File: config.mk
export PLATFORM = asap7
export DESIGN_NAME = sram_bank_ctrl
export DESIGN_NICKNAME = d
export VERILOG_FILES = /design/src/rtl/sram_bank_ctrl.sv
export SDC_FILE = /design/constraint.sdc
export NUM_CORES = 1
export LEC_CHECK = 0
export ABC_AREA = 1
export BUFFER_PORTS_ARGS = -buffer_cell BUFx2_ASAP7_75t_R
export CAP_MARGIN = 20
export CORE_ASPECT_RATIO = 1.4
export CORE_UTILIZATION = 40
export CORNER = WC
export DETAILED_ROUTE_END_ITERATION = 10
export PLACE_DENSITY = 0.66
export SLEW_MARGIN = 10
export SYNTH_ARGS = -nofsm -noshare
export SYNTH_HDL_FRONTEND = slang
export SYNTH_SLANG_ARGS = --single-unit
File: constraint.sdc
# times in ps, capacitances in fF
create_clock -name clk -period 350 [get_ports clk]
set_clock_uncertainty 10 [all_clocks]
set_input_delay 70 -clock clk [delete_from_list [all_inputs] [get_ports clk]]
set_output_delay 70 -clock clk [all_outputs]
set_load 3 [all_outputs]
File: src/rtl/sram_bank_ctrl.sv
// Banked SRAM front end: decodes requests onto shared bank buses and returns
// read data in order through a 3-entry response FIFO with credit-style flow control.
module sram_bank_ctrl #(
  parameter  int DW      = 20,
  parameter  int BANK_AW = 9,
  parameter  int NBANK   = 4,
  localparam int BSEL_W  = $clog2(NBANK),
  localparam int AW      = BANK_AW + BSEL_W
) (
  input  logic                clk,
  input  logic                rst_n,
  input  logic                req_valid,
  output logic                req_ready,
  input  logic                req_write,
  input  logic [AW-1:0]       req_addr,
  input  logic [DW-1:0]       req_wdata,
  output logic                rsp_valid,
  input  logic                rsp_ready,
  output logic [DW-1:0]       rsp_data,
  output logic [BANK_AW-1:0]  ADDRESS,
  output logic [DW-1:0]       wd,
  output logic [NBANK-1:0]    banksel,
  output logic                read,
  output logic                write,
  input  logic [NBANK*DW-1:0] bank_dout
);

  logic [1:0]             count_q, count_d;
  logic [1:0]             wptr_q, wptr_d;
  logic [1:0]             rptr_q, rptr_d;
  logic                   pend_q, pend_d;
  logic [BSEL_W-1:0]      rd_bank_q, rd_bank_d;
  logic [DW-1:0]          mem_q [3];

  logic                   acc, push, pop;
  logic [2:0]             occ;
  logic [BSEL_W-1:0]      req_bank;
  logic [NBANK-1:0][DW-1:0] bank_words;
  logic [DW-1:0]          rd_word;

  function automatic logic [1:0] inc3(input logic [1:0] p);
    return (p == 2'd2) ? 2'd0 : p + 2'd1;
  endfunction

  // A read in flight already owns a FIFO slot, so it counts against the credit.
  assign occ       = {1'b0, count_q} + {2'b0, pend_q};
  assign req_ready = rst_n & (occ < 3'd3);
  assign acc       = req_valid & req_ready;
  assign req_bank  = req_addr[AW-1 -: BSEL_W];

  assign ADDRESS = req_addr[BANK_AW-1:0];
  assign wd      = req_wdata;
  assign read    = acc & ~req_write;
  assign write   = acc & req_write;

  always_comb begin
    banksel = '0;
    if (acc) banksel[req_bank] = 1'b1;
  end

  assign bank_words = bank_dout;
  assign rd_word    = bank_words[rd_bank_q];

  assign push      = pend_q;
  assign rsp_valid = rst_n & (count_q != 2'd0);
  assign rsp_data  = mem_q[rptr_q];
  assign pop       = rsp_valid & rsp_ready;

  always_comb begin
    count_d   = count_q;
    wptr_d    = wptr_q;
    rptr_d    = rptr_q;
    pend_d    = read;
    rd_bank_d = rd_bank_q;
    if (read) rd_bank_d = req_bank;
    if (push) wptr_d = inc3(wptr_q);
    if (pop)  rptr_d = inc3(rptr_q);
    if (push && !pop)      count_d = count_q + 2'd1;
    else if (pop && !push) count_d = count_q - 2'd1;
  end

  always_ff @(posedge clk) begin
    if (!rst_n) begin
      count_q   <= '0;
      wptr_q    <= '0;
      rptr_q    <= '0;
      pend_q    <= 1'b0;
      rd_bank_q <= '0;
    end else begin
      count_q   <= count_d;
      wptr_q    <= wptr_d;
      rptr_q    <= rptr_d;
      pend_q    <= pend_d;
      rd_bank_q <= rd_bank_d;
    end
  end

  // Storage is qualified by the pointers, so it carries no reset.
  always_ff @(posedge clk) begin
    if (push) mem_q[wptr_q] <= rd_word;
  end

endmodule
==> flow_metrics.py, run 1 <==
metrics = {
    "setup_path": {
        "path_cells": "INVx3 -> BUFx6f -> OA21x2 -> AO22x1 -> BUFx3",
        "path_buf_inv": 3,
        "cp-start-kind": "flip-flop",
        "slowest_delay_ps": 89,
        "critPathSlowestCell": "DFFHQNx1",
        "critical_path_peak_fanout": 7,
        "crit_arrival_ps": 359,
        "reg2reg_depth": 7,
        "crit_required_ps": 270,
        "crit_family": "buffers and inverters",
        "crit_cells": 5,
        "crit_type": "reg -> out",
        "cp-end-kind": "output port",
    },
    "detailed_routing": {
        "dr.pass1.iters": 3,
        "drt_wl_total_um": 1340,
        "drc_errors": 0,
        "vias": 4626,
        "routed_via_density": 6.00,
        "wl_per_cell_um": 1.73,
        "drt_iter0_markers": 38,
        "ant_nets": 0,
    },
    "floorplan": {
        "die_w_um": 13.0,
        "start_util_pct": 41.0,
        "rows": 56,
        "io_pins": 173,
        "fp.dieH_um": 17.4,
        "core_area_sq_um": 166,
        "dieArea_sq_um": 227,
    },
    "sta": {
        "finalSetupTns_ps": -2200,
        "tightest_slew_ps": 93.4,
        "slew_violations": 0,
        "finalHoldViolCount": 0,
        "finalCritPeriodShare_pct": 125,
        "slew_headroom_pct": 70.8,
        "layout_min_cycle_time_ps": 439,
        "setup_viol": 28,
        "setup_ws_ps": -89.0,
        "rsz0062_at_grt": "true",
        "max_freq_mhz": 2280,
    },
    "clocking": {
        "cts-buffers-inserted": 9,
        "cts_buffer_depth": 2,
        "clkSinkCount": 71,
        "root_buffer": "BUFx4",
        "insertion_delay_ps": 93,
        "cts_htree_levels": 3,
        "cts_tree": "built",
        "cts.clk_slew.worst_paths_ps": 37,
    },
    "yosys": {
        "synth_comb_area_leader": "compound AO/OA/AOI/OAI gates",
        "synthMostInstantiatedCell": "INVx1",
        "ys_seq_area_share_pct": 30.5,
        "synthTopCellsByCount": "95 x INVx1, 71 x DFFHQNx1, 68 x OAI21x1, 66 x NAND2x1, 60 x AO21x1",
        "synthAdderAreaFrac_pct": 0,
        "synth-compound-area-share_pct": 31.1,
        "ys.flop_type": "DFFHQNx1",
        "async_flop_share_pct": 0,
        "syn_area_sq_um": 67.9,
        "ys_ff_latch": 71,
        "synth_cell_types": 25,
        "synthTopCellsByArea": "DFFHQNx1 30%, OAI21x1 12%, NAND2x1 8.5%",
        "synthCells": 562,
        "synth_simple_gate_area_share_pct": 20.8,
        "synth_nets": 678,
        "yosysWarnings": 1,
        "synth_xor_area_share_pct": 0.236,
        "synth.largest_area_cell": "DFFHQNx1",
        "syn_area_per_cell_sq_um": 0.121,
        "synth_top_area_share_pct": 30.5,
    },
    "cells_and_area": {
        "finalInstanceArea_sq_um": 79.6,
        "drive_above_1_share_pct": 37.6,
        "final_nets": 770,
        "stdcell_count": 771,
        "n_fill_cell": 852,
        "areaGrowthSynthToFinish_pct": 17.2,
        "antenna_cells": 0,
    },
    "global_routing": {
        "grt_pass1_wl_um": 2170,
        "overflow": 0,
        "grt_pass1_vias": 4815,
        "grt_max_degree": 27,
        "track_usage_pct": 7.55,
    },
    "power_and_ir_drop": {
        "total_leakage_power_nw": 960,
        "worst_ir_drop_vdd_uv": 3860,
        "powerDensity_nw_per_um2": 8370,
        "power_mw": 0.666,
    },
    "placement": {
        "place.gp.congestion": 0.541,
        "placed_area_sq_um": 74.6,
        "dp.cells": 744,
        "pre_cts_ws_ps": 3.46,
        "hpwlAfterDp_um": 1050,
        "numPortBuffers": 114,
    },
    "min_path": {
        "hp-class": "in -> reg",
        "min_path_cells": 3,
    },
    "run_status": {
        "outcome": "complete, but fails checks",
        "violations": "setup timing",
    },
    "run": {
        "drv_cap": 0,
    },
}
stage by stage:
stage,hold slack [ps],util (%)
after floorplan,63.9,-
after global placement,74.3,45.0
after detailed placement,78.1,45.0
after CTS,3.02,47.2
after global routing,0.754,48.0
final,5.55,48.0
area by class of cell:
cell class / count / area, sq um / share of cell area (%)
clock inverter: 3 / 0.248 / 0.311
inverter: 98 / 4.43 / 5.57
multi-input combinational: 325 / 35.6 / 44.7
timing repair buffer: 149 / 13.6 / 17.1
sequential: 71 / 20.7 / 26.0
clock buffer: 13 / 1.75 / 2.20
tap: 112 / 3.27 / 4.10
state kept, by name, summed over array words and instances (netlist names), named ones only:
name and count:
rd_bank_q 2, rptr_q 2, mem_q 60, pend_q 1, count_q 2, wptr_q 2
metal layers:
metal  routed length [um]  share of wire [%]  vias to the layer above  global-route usage [%]
M1                      -                  -                     1942                       -
M2                    422                 32                     2363                    13.4
M3                    699                 52                      187                    16.3
M4                    103                7.7                      116                    2.84
M5                    104                7.8                       18                    3.99
M6                      6               0.45                        0                   0.345
M7                      0                  0                        -                       0
cell families after synthesis:
family | after synthesis
simple gates | 128
flops | 71
compound gates | 196
xor+xnor | 1
buf+inv | 166
worst register-to-register path, stage delays in order (launching register included):
cell      delay (ps)
DFFHQNx1          98
BUFx3             40
BUFx6f            26
INVx2             10
OAI21x1           22
NOR2x1            36
OR3x1             58
OAI21x1           18
where the power goes:
group          switching, mW  total, mW  internal (mW)  leakage [nW]
Combinational          0.124      0.253          0.128           703
Sequential            0.0173      0.269          0.251           222
Clock                 0.0676      0.145         0.0774          35.7
path summary, 6_finish.rpt:
path,startpoint,to,slack [ps]
max,flip-flop,rsp_data[15],-89
min,req_write,rd_bank_q[0],6
max reg2reg,count_q[1],flip-flop,5
min reg2reg,rptr_q[0],rptr_q[1],76
layout by cell type (no fill, tap or decap), types with 4 or more instances in the layout:
master,netlist,layout
BUFx4f,1,4
AO22x1,20,7
AND3x1,8,8
AOI21x1,28,28
DFFHQNx1,71,69
INVx1,95,92
NAND2x2,38,38
BUFx6f,18,26
BUFx4,0,9
AO21x1,60,60
OAI21x1,68,68
OA21x2,20,20
AO22x2,0,13
OR3x1,5,4
BUFx3,2,22
NAND3x1,5,5
BUFx2,41,97
NAND2x1,66,66
INVx3,1,4
what timing repair did:
action                                  in CTS  in global routing
gates cloned                                 2                  2
endpoints found under the setup margin      28                 40
hold buffers                                 1                  0
endpoints found under the hold margin        1                  0
setup buffers                                3                  5
pin swaps                                   31                 14
gates resized for setup                     52                 30
No activity file was read; power rests on OpenSTA's default activity.
==> run 2, diff against run 1 <==
- clock period: 350 -> 445 ps (I/O delays scaled with it)
==> run 2 against run 1 <==
  * The run still ends with setup timing unresolved
  * Power is 24% lower
  * Cell count is 0.78% lower
  * Global-route usage hardly changed
  * Sequential cell count stayed put
  * Critical path depth stayed put
  * Register-to-register slack better by 70 ps
  * Via count is 2.3% lower
  * Worst setup slack better by 71 ps
  * Sequential power is 21% lower
  * Critical endpoint is now rsp_data[16]
  * Largest cell class unchanged
  * Largest power group unchanged
==> flow_metrics.py, run 2 (same netlist as run 1, synthesis figures left out) <==
metrics = {
    "sta": {
        "finalCritPeriodShare_pct": 104,
        "finalHoldViolCount": 0,
        "setup_viol": 20,
        "tightest_slew_ps": 204,
        "rsz0062_at_grt": "true",
        "slew_headroom_pct": 36.2,
        "layout_min_cycle_time_ps": 463,
        "max_freq_mhz": 2160,
        "holdWs_ps": 15.6,
        "setup_ws_ps": -18.1,
        "slew_violations": 0,
    },
    "min_path": {
        "min_path_cells": 2,
        "min_to": "pend_q",
        "hp-class": "in -> reg",
        "worstHoldStart": "req_valid",
    },
    "detailed_routing": {
        "wl_per_cell_um": 1.71,
        "routed_via_density": 5.91,
        "ant_nets": 0,
        "vias": 4520,
        "drc_errors": 0,
        "drt_iter0_markers": 100,
        "dr.pass1.iters": 3,
        "drt_wl_total_um": 1310,
    },
    "placement": {
        "hpwlAfterDp_um": 1020,
        "place.gp.congestion": 0.542,
        "placed_area_sq_um": 73.6,
        "dp.cells": 737,
        "pre_cts_ws_ps": 53.5,
        "numPortBuffers": 114,
    },
    "cells_and_area": {
        "areaGrowthSynthToFinish_pct": 14.2,
        "finalInstanceArea_sq_um": 77.6,
        "stdcell_count": 765,
        "regMostFlops": "mem_q",
        "largest_reg_flops": 60,
        "drive_above_1_share_pct": 35.5,
        "antenna_cells": 0,
        "final_common_cell": "BUFx2",
        "final_nets": 764,
        "most-common-layout-cells": "102 x BUFx2, 94 x INVx1, 69 x DFFHQNx1, 68 x OAI21x1, 66 x NAND2x1",
    },
    "floorplan": {
        "start_util_pct": 41.0,
        "dieArea_sq_um": 227,
        "core_area_sq_um": 166,
        "io_pins": 173,
        "fp.dieH_um": 17.4,
        "rows": 56,
        "die_w_um": 13.0,
    },
    "clocking": {
        "insertion_delay_ps": 92,
        "ctsHoldBuffers": 0,
        "cts_tree": "built",
        "root_buffer": "BUFx4",
        "cts-buffers-inserted": 9,
        "cts_htree_levels": 3,
        "cts.clk_slew.worst_paths_ps": 35,
        "cts_buffer_depth": 2,
        "clkSinkCount": 71,
    },
    "run_status": {
        "outcome": "complete, but fails checks",
        "violations": "setup timing",
    },
    "global_routing": {
        "grt_pass1_wl_um": 2160,
        "overflow": 0,
        "grt_pass1_vias": 4819,
        "track_usage_pct": 7.50,
        "grt_max_degree": 42,
    },
    "setup_path": {
        "cp-end-kind": "output port",
        "critical_path_peak_fanout": 8,
        "r2r-start": "pend_q",
        "r2r-end": "mem_q[0][9]",
        "reg2reg_slack_ps": 76,
        "crit_arrival_ps": 364,
        "cp-start-kind": "flip-flop",
        "crit_required_ps": 346,
        "crit_type": "reg -> out",
        "reg2reg_depth": 5,
    },
    "run": {
        "drv_cap": 0,
    },
    "power_and_ir_drop": {
        "worst_ir_drop_vdd_uv": 3020,
        "total_leakage_power_nw": 899,
        "powerDensity_nw_per_um2": 6550,
    },
}
[run 2: cell count changes in the layout (fill, tap and decap cells not counted), sizes merged]
cell / delta
INV: -2
BUF: -4
[run 2: per-layer routing]
metal	vias to the layer above	global-route usage, %	wire [um]
M6	0	0.345	6
M4	122	2.77	96
M1	1930	-	-
M3	193	15.8	673
M7	-	0	0
M5	18	4.21	108
M2	2257	13.6	422
[run 2: how the worst max path moves through the flow]
stage / to / slack, ps / cells past startpoint
floorplan: read / 80 / 3
global placement: rsp_data[7] / 57 / 5
detailed placement: rsp_data[4] / 54 / 5
CTS: rsp_data[16] / -19 / 5
global route: rsp_data[7] / -30 / 5
finish: rsp_data[16] / -18 / 5
[run 2: cell type report]
cell class / instances / area [sq um]
Timing Repair Buffer: 143 / 11.9
Inverter: 98 / 4.40
Clock inverter: 1 / 0.0729
Multi-Input combinational cell: 325 / 35.5
Clock buffer: 15 / 1.75
Fill cell: 882 / 88.1
Sequential cell: 71 / 20.7
Tap cell: 112 / 3.27
[run 2: timing repair]
action | 4_1_cts | 5_1_grt
endpoints found under the setup margin | 27 | 27
pin swaps | 38 | 7
resized for setup | 48 | 7
setup buffers | 7 | 4
hold endpoints to repair | 0 | 0
gates cloned | 2 | 0
[run 2: critical path: stages (launching register included)]
cell      delay, ps
DFFHQNx1         88
INVx3            35
BUFx6f           40
OA21x2           36
AO22x1           38
BUFx3            34
[run 2: per-stage QoR]
step / utilization [%] / TNS [ps] / total power [mW]
finish: 46.8 / -278 / 0.508
global route: 46.8 / -598 / 0.528
CTS: 46.6 / -322 / 0.510
detailed placement: 44.4 / 0 / 0.395
global placement: 44.4 / 0 / 0.392
floorplan: - / 0 / 0.367
[run 2: power by group]
| group | internal, mW | switching [mW] |
|---|---|---|
| sequential | 0.198 | 0.0137 |
| clock | 0.0550 | 0.0500 |
| combinational | 0.0946 | 0.0963 |
| total | 0.347 | 0.160 |
==> run 3, diff against run 2 <==
- ABC_AREA: 1 -> unset
- PLACE_DENSITY: 0.66 -> 0.67
==> run 3 against run 2 <==
  * Synthesized cell count fell by 8.4%
  * Via count is 6.3% higher
  * First-iteration DRC count decreased by 2.0%
  * Die area is 6.9% lower
  * Worst setup slack worse by 15 ps
  * Global-route usage is 0.61 points higher
  * Clock-buffer cell count unchanged
  * Final area is 7.9% lower
  * Combinational power decreased by 31%
  * Sequential power is 5% lower
  * The flow still finishes with violations (setup timing)
  * Largest cell class unchanged
  * Non-clock buffer count shrank 13
==> flow_metrics.py, run 3 <==
metrics = {
    "floorplan": {
        "start_util_pct": 40.7,
        "io_pins": 173,
        "fp.dieH_um": 16.8,
        "die_w_um": 12.6,
        "dieArea_sq_um": 211,
        "core_area_sq_um": 154,
        "rows": 54,
    },
    "global_routing": {
        "grt_pass1_vias": 4726,
        "overflow": 0,
        "track_usage_pct": 8.11,
        "grt_max_degree": 41,
        "grt_pass1_wl_um": 2230,
    },
    "detailed_routing": {
        "m2_length_um": 475,
        "drc_errors": 0,
        "dr.pass1.iters": 4,
        "drt_wl_total_um": 1420,
        "ant_nets": 0,
        "wl_per_cell_um": 2.02,
        "route.m3.wl_um": 728,
        "route.m4.wl_um": 135,
        "routed_via_density": 6.84,
        "vias": 4803,
        "drt_iter0_markers": 98,
    },
    "yosys": {
        "synthMostInstantiatedCell": "DFFHQNx1",
        "ys_seq_area_share_pct": 33.1,
        "syn_area_per_cell_sq_um": 0.121,
        "synth.largest_area_cell": "DFFHQNx1",
        "synth_nets": 631,
        "yosysWarnings": 1,
        "synthCells": 515,
        "synth_cell_types": 32,
        "ys.flop_type": "DFFHQNx1",
        "synthTopCellsByArea": "DFFHQNx1 33%, AO21x1 8.8%, AO21x2 6.5%",
        "synthTopCellsByCount": "71 x DFFHQNx1, 63 x AO21x1, 51 x INVx1, 49 x BUFx2, 45 x AND2x2",
        "syn_area_sq_um": 62.5,
        "ys_ff_latch": 71,
        "async_flop_share_pct": 0,
        "synth_top_area_share_pct": 33.1,
    },
    "clocking": {
        "cts-buffers-inserted": 9,
        "root_buffer": "BUFx4",
        "cts_buffer_depth": 2,
        "cts.clk_slew.worst_paths_ps": 34,
        "cts_htree_levels": 3,
        "insertion_delay_ps": 90,
        "clkSinkCount": 71,
        "cts_tree": "built",
        "ctsHoldBuffers": 0,
    },
    "setup_path": {
        "crit_type": "reg -> out",
        "cp-start-kind": "flip-flop",
        "crit_arrival_ps": 379,
        "crit_required_ps": 346,
        "critical_path_peak_fanout": 40,
        "cp-end-kind": "output port",
    },
    "sta": {
        "setup_ws_ps": -32.6,
        "layout_min_cycle_time_ps": 478,
        "slew_violations": 0,
        "holdWs_ps": 27.4,
        "tightest_slew_ps": 146,
        "setup_viol": 20,
        "rsz0062_at_grt": "true",
        "finalCritPeriodShare_pct": 107,
        "max_freq_mhz": 2090,
        "finalHoldViolCount": 0,
        "slew_headroom_pct": 54.3,
    },
    "cells_and_area": {
        "n_fill_cell": 846,
        "multi_input_area_sq_um": 33.4,
        "finalInstanceArea_sq_um": 71.5,
        "drive_above_1_share_pct": 49.3,
        "regMostFlops": "mem_q",
        "most-common-layout-cells": "121 x BUFx2, 68 x DFFHQNx1, 62 x AO21x1, 51 x INVx1, 44 x AND2x2",
        "areaGrowthSynthToFinish_pct": 14.4,
        "final_nets": 705,
        "final_common_cell": "BUFx2",
        "antenna_cells": 0,
        "largest_reg_flops": 60,
        "seq_area_sq_um": 20.7,
    },
    "placement": {
        "numPortBuffers": 114,
        "placed_area_sq_um": 69.2,
        "hpwlAfterDp_um": 1010,
        "place.gp.congestion": 0.549,
    },
    "power_and_ir_drop": {
        "comb_power_share_pct": 29.9,
        "clock_power_share_pct": 24.4,
        "total_leakage_power_nw": 873,
        "switchingPower_mw": 0.118,
        "power_mw": 0.440,
        "swShare_pct": 26.7,
        "p_seq_share_pct": 45.7,
        "powerDensity_nw_per_um2": 6160,
        "worst_ir_drop_vdd_uv": 2290,
        "p_int_mw": 0.322,
    },
    "run": {
        "drv_cap": 0,
    },
    "min_path": {
        "hp-class": "in -> reg",
    },
    "run_status": {
        "violations": "setup timing",
        "outcome": "complete, but fails checks",
    },
}
-- run 3: cell count changes after synthesis, moves of 6 or more --
cell and change:
AO221x1 +6, AO21x2 +40, OAI21x1 -67, AND2x2 +45, NOR2x1 +39, INVx1 -44
NAND2x2 -38, AO22x1 +10, BUFx2 +8, AOI21x1 -28, NAND2x1 -40, AO221x2 +14
BUFx6f -11, AO22x2 +10
-- run 3: worst paths after layout --
path | slack [ps] | to | startpoint | depth (start not counted)
worst max-delay path | -33 | rsp_data[12] | flip-flop | 5
worst min-delay path | 27 | count_q[1] | rst_n | 2
worst max register to register | 58 | mem_q[1][4] | rd_bank_q[0] | 5
worst min register to register | 72 | flip-flop | rptr_q[1] | 1
-- run 3: area by class of cell --
| class | instances | share of cell area [%] |
|---|---|---|
| flip-flops and latches | 71 | 29.0 |
| clock buffers | 15 | 2.51 |
| well taps | 108 | 4.41 |
| clock inverters | 1 | 0.102 |
| repair buffers | 130 | 14.0 |
| multi-input cells | 324 | 46.7 |
| inverters | 53 | 3.32 |
-- run 3: per-stage QoR --
step / utilization [%] / std cells / TNS, ps / setup WS, ps
final: 46.6 / 702 / -431 / -32.6
after global placement: 45.0 / 683 / 0 / 60.6
after floorplan: - / 515 / 0 / 89.6
after global routing: 46.6 / 702 / -717 / -43.9
after detailed placement: 45.0 / 683 / 0 / 57.2
after CTS: 46.5 / 702 / -445 / -31.5
-- run 3: critical path, cell delays in order (launching register included) --
cell	delay, ps
DFFHQNx2	102
BUFx12f	48
NAND2x1	23
OA21x2	33
AO21x1	34
BUFx2	41
-- run 3: power by group through the flow --
stage          combinational, mW  sequential, mW  clock, mW
5_1_grt                    0.138           0.203      0.113
2_1_floorplan              0.109           0.206          0
6_report                   0.132           0.201      0.107
4_1_cts                    0.132           0.201      0.108
3_5_place_dp               0.131           0.207          0
3_3_place_gp               0.130           0.207          0
-- run 3: kinds of logic after synthesis --
kind of cell	count (synthesis)	share of synthesized area [%]
compound gates	190	33.5
simple gates	133	19.5
buf+inv	120	13.6
flops	71	33.1
xor+xnor	1	0.257
-- run 3: timing repair --
| item | CTS | global route |
|---|---|---|
| resized for setup | 4 | 5 |
| pin swaps | 0 | 1 |
| setup buffers | 3 | 0 |
| endpoints found under the setup margin | 27 | 24 |
-- run 3: metal layers --
layer / share of wire [%] / track usage [%]
M6: 0.28 / 0.326
M4: 9.5 / 2.58
M5: 5.0 / 2.85
M3: 51 / 17.5
M7: 0 / 0
M2: 34 / 16.1
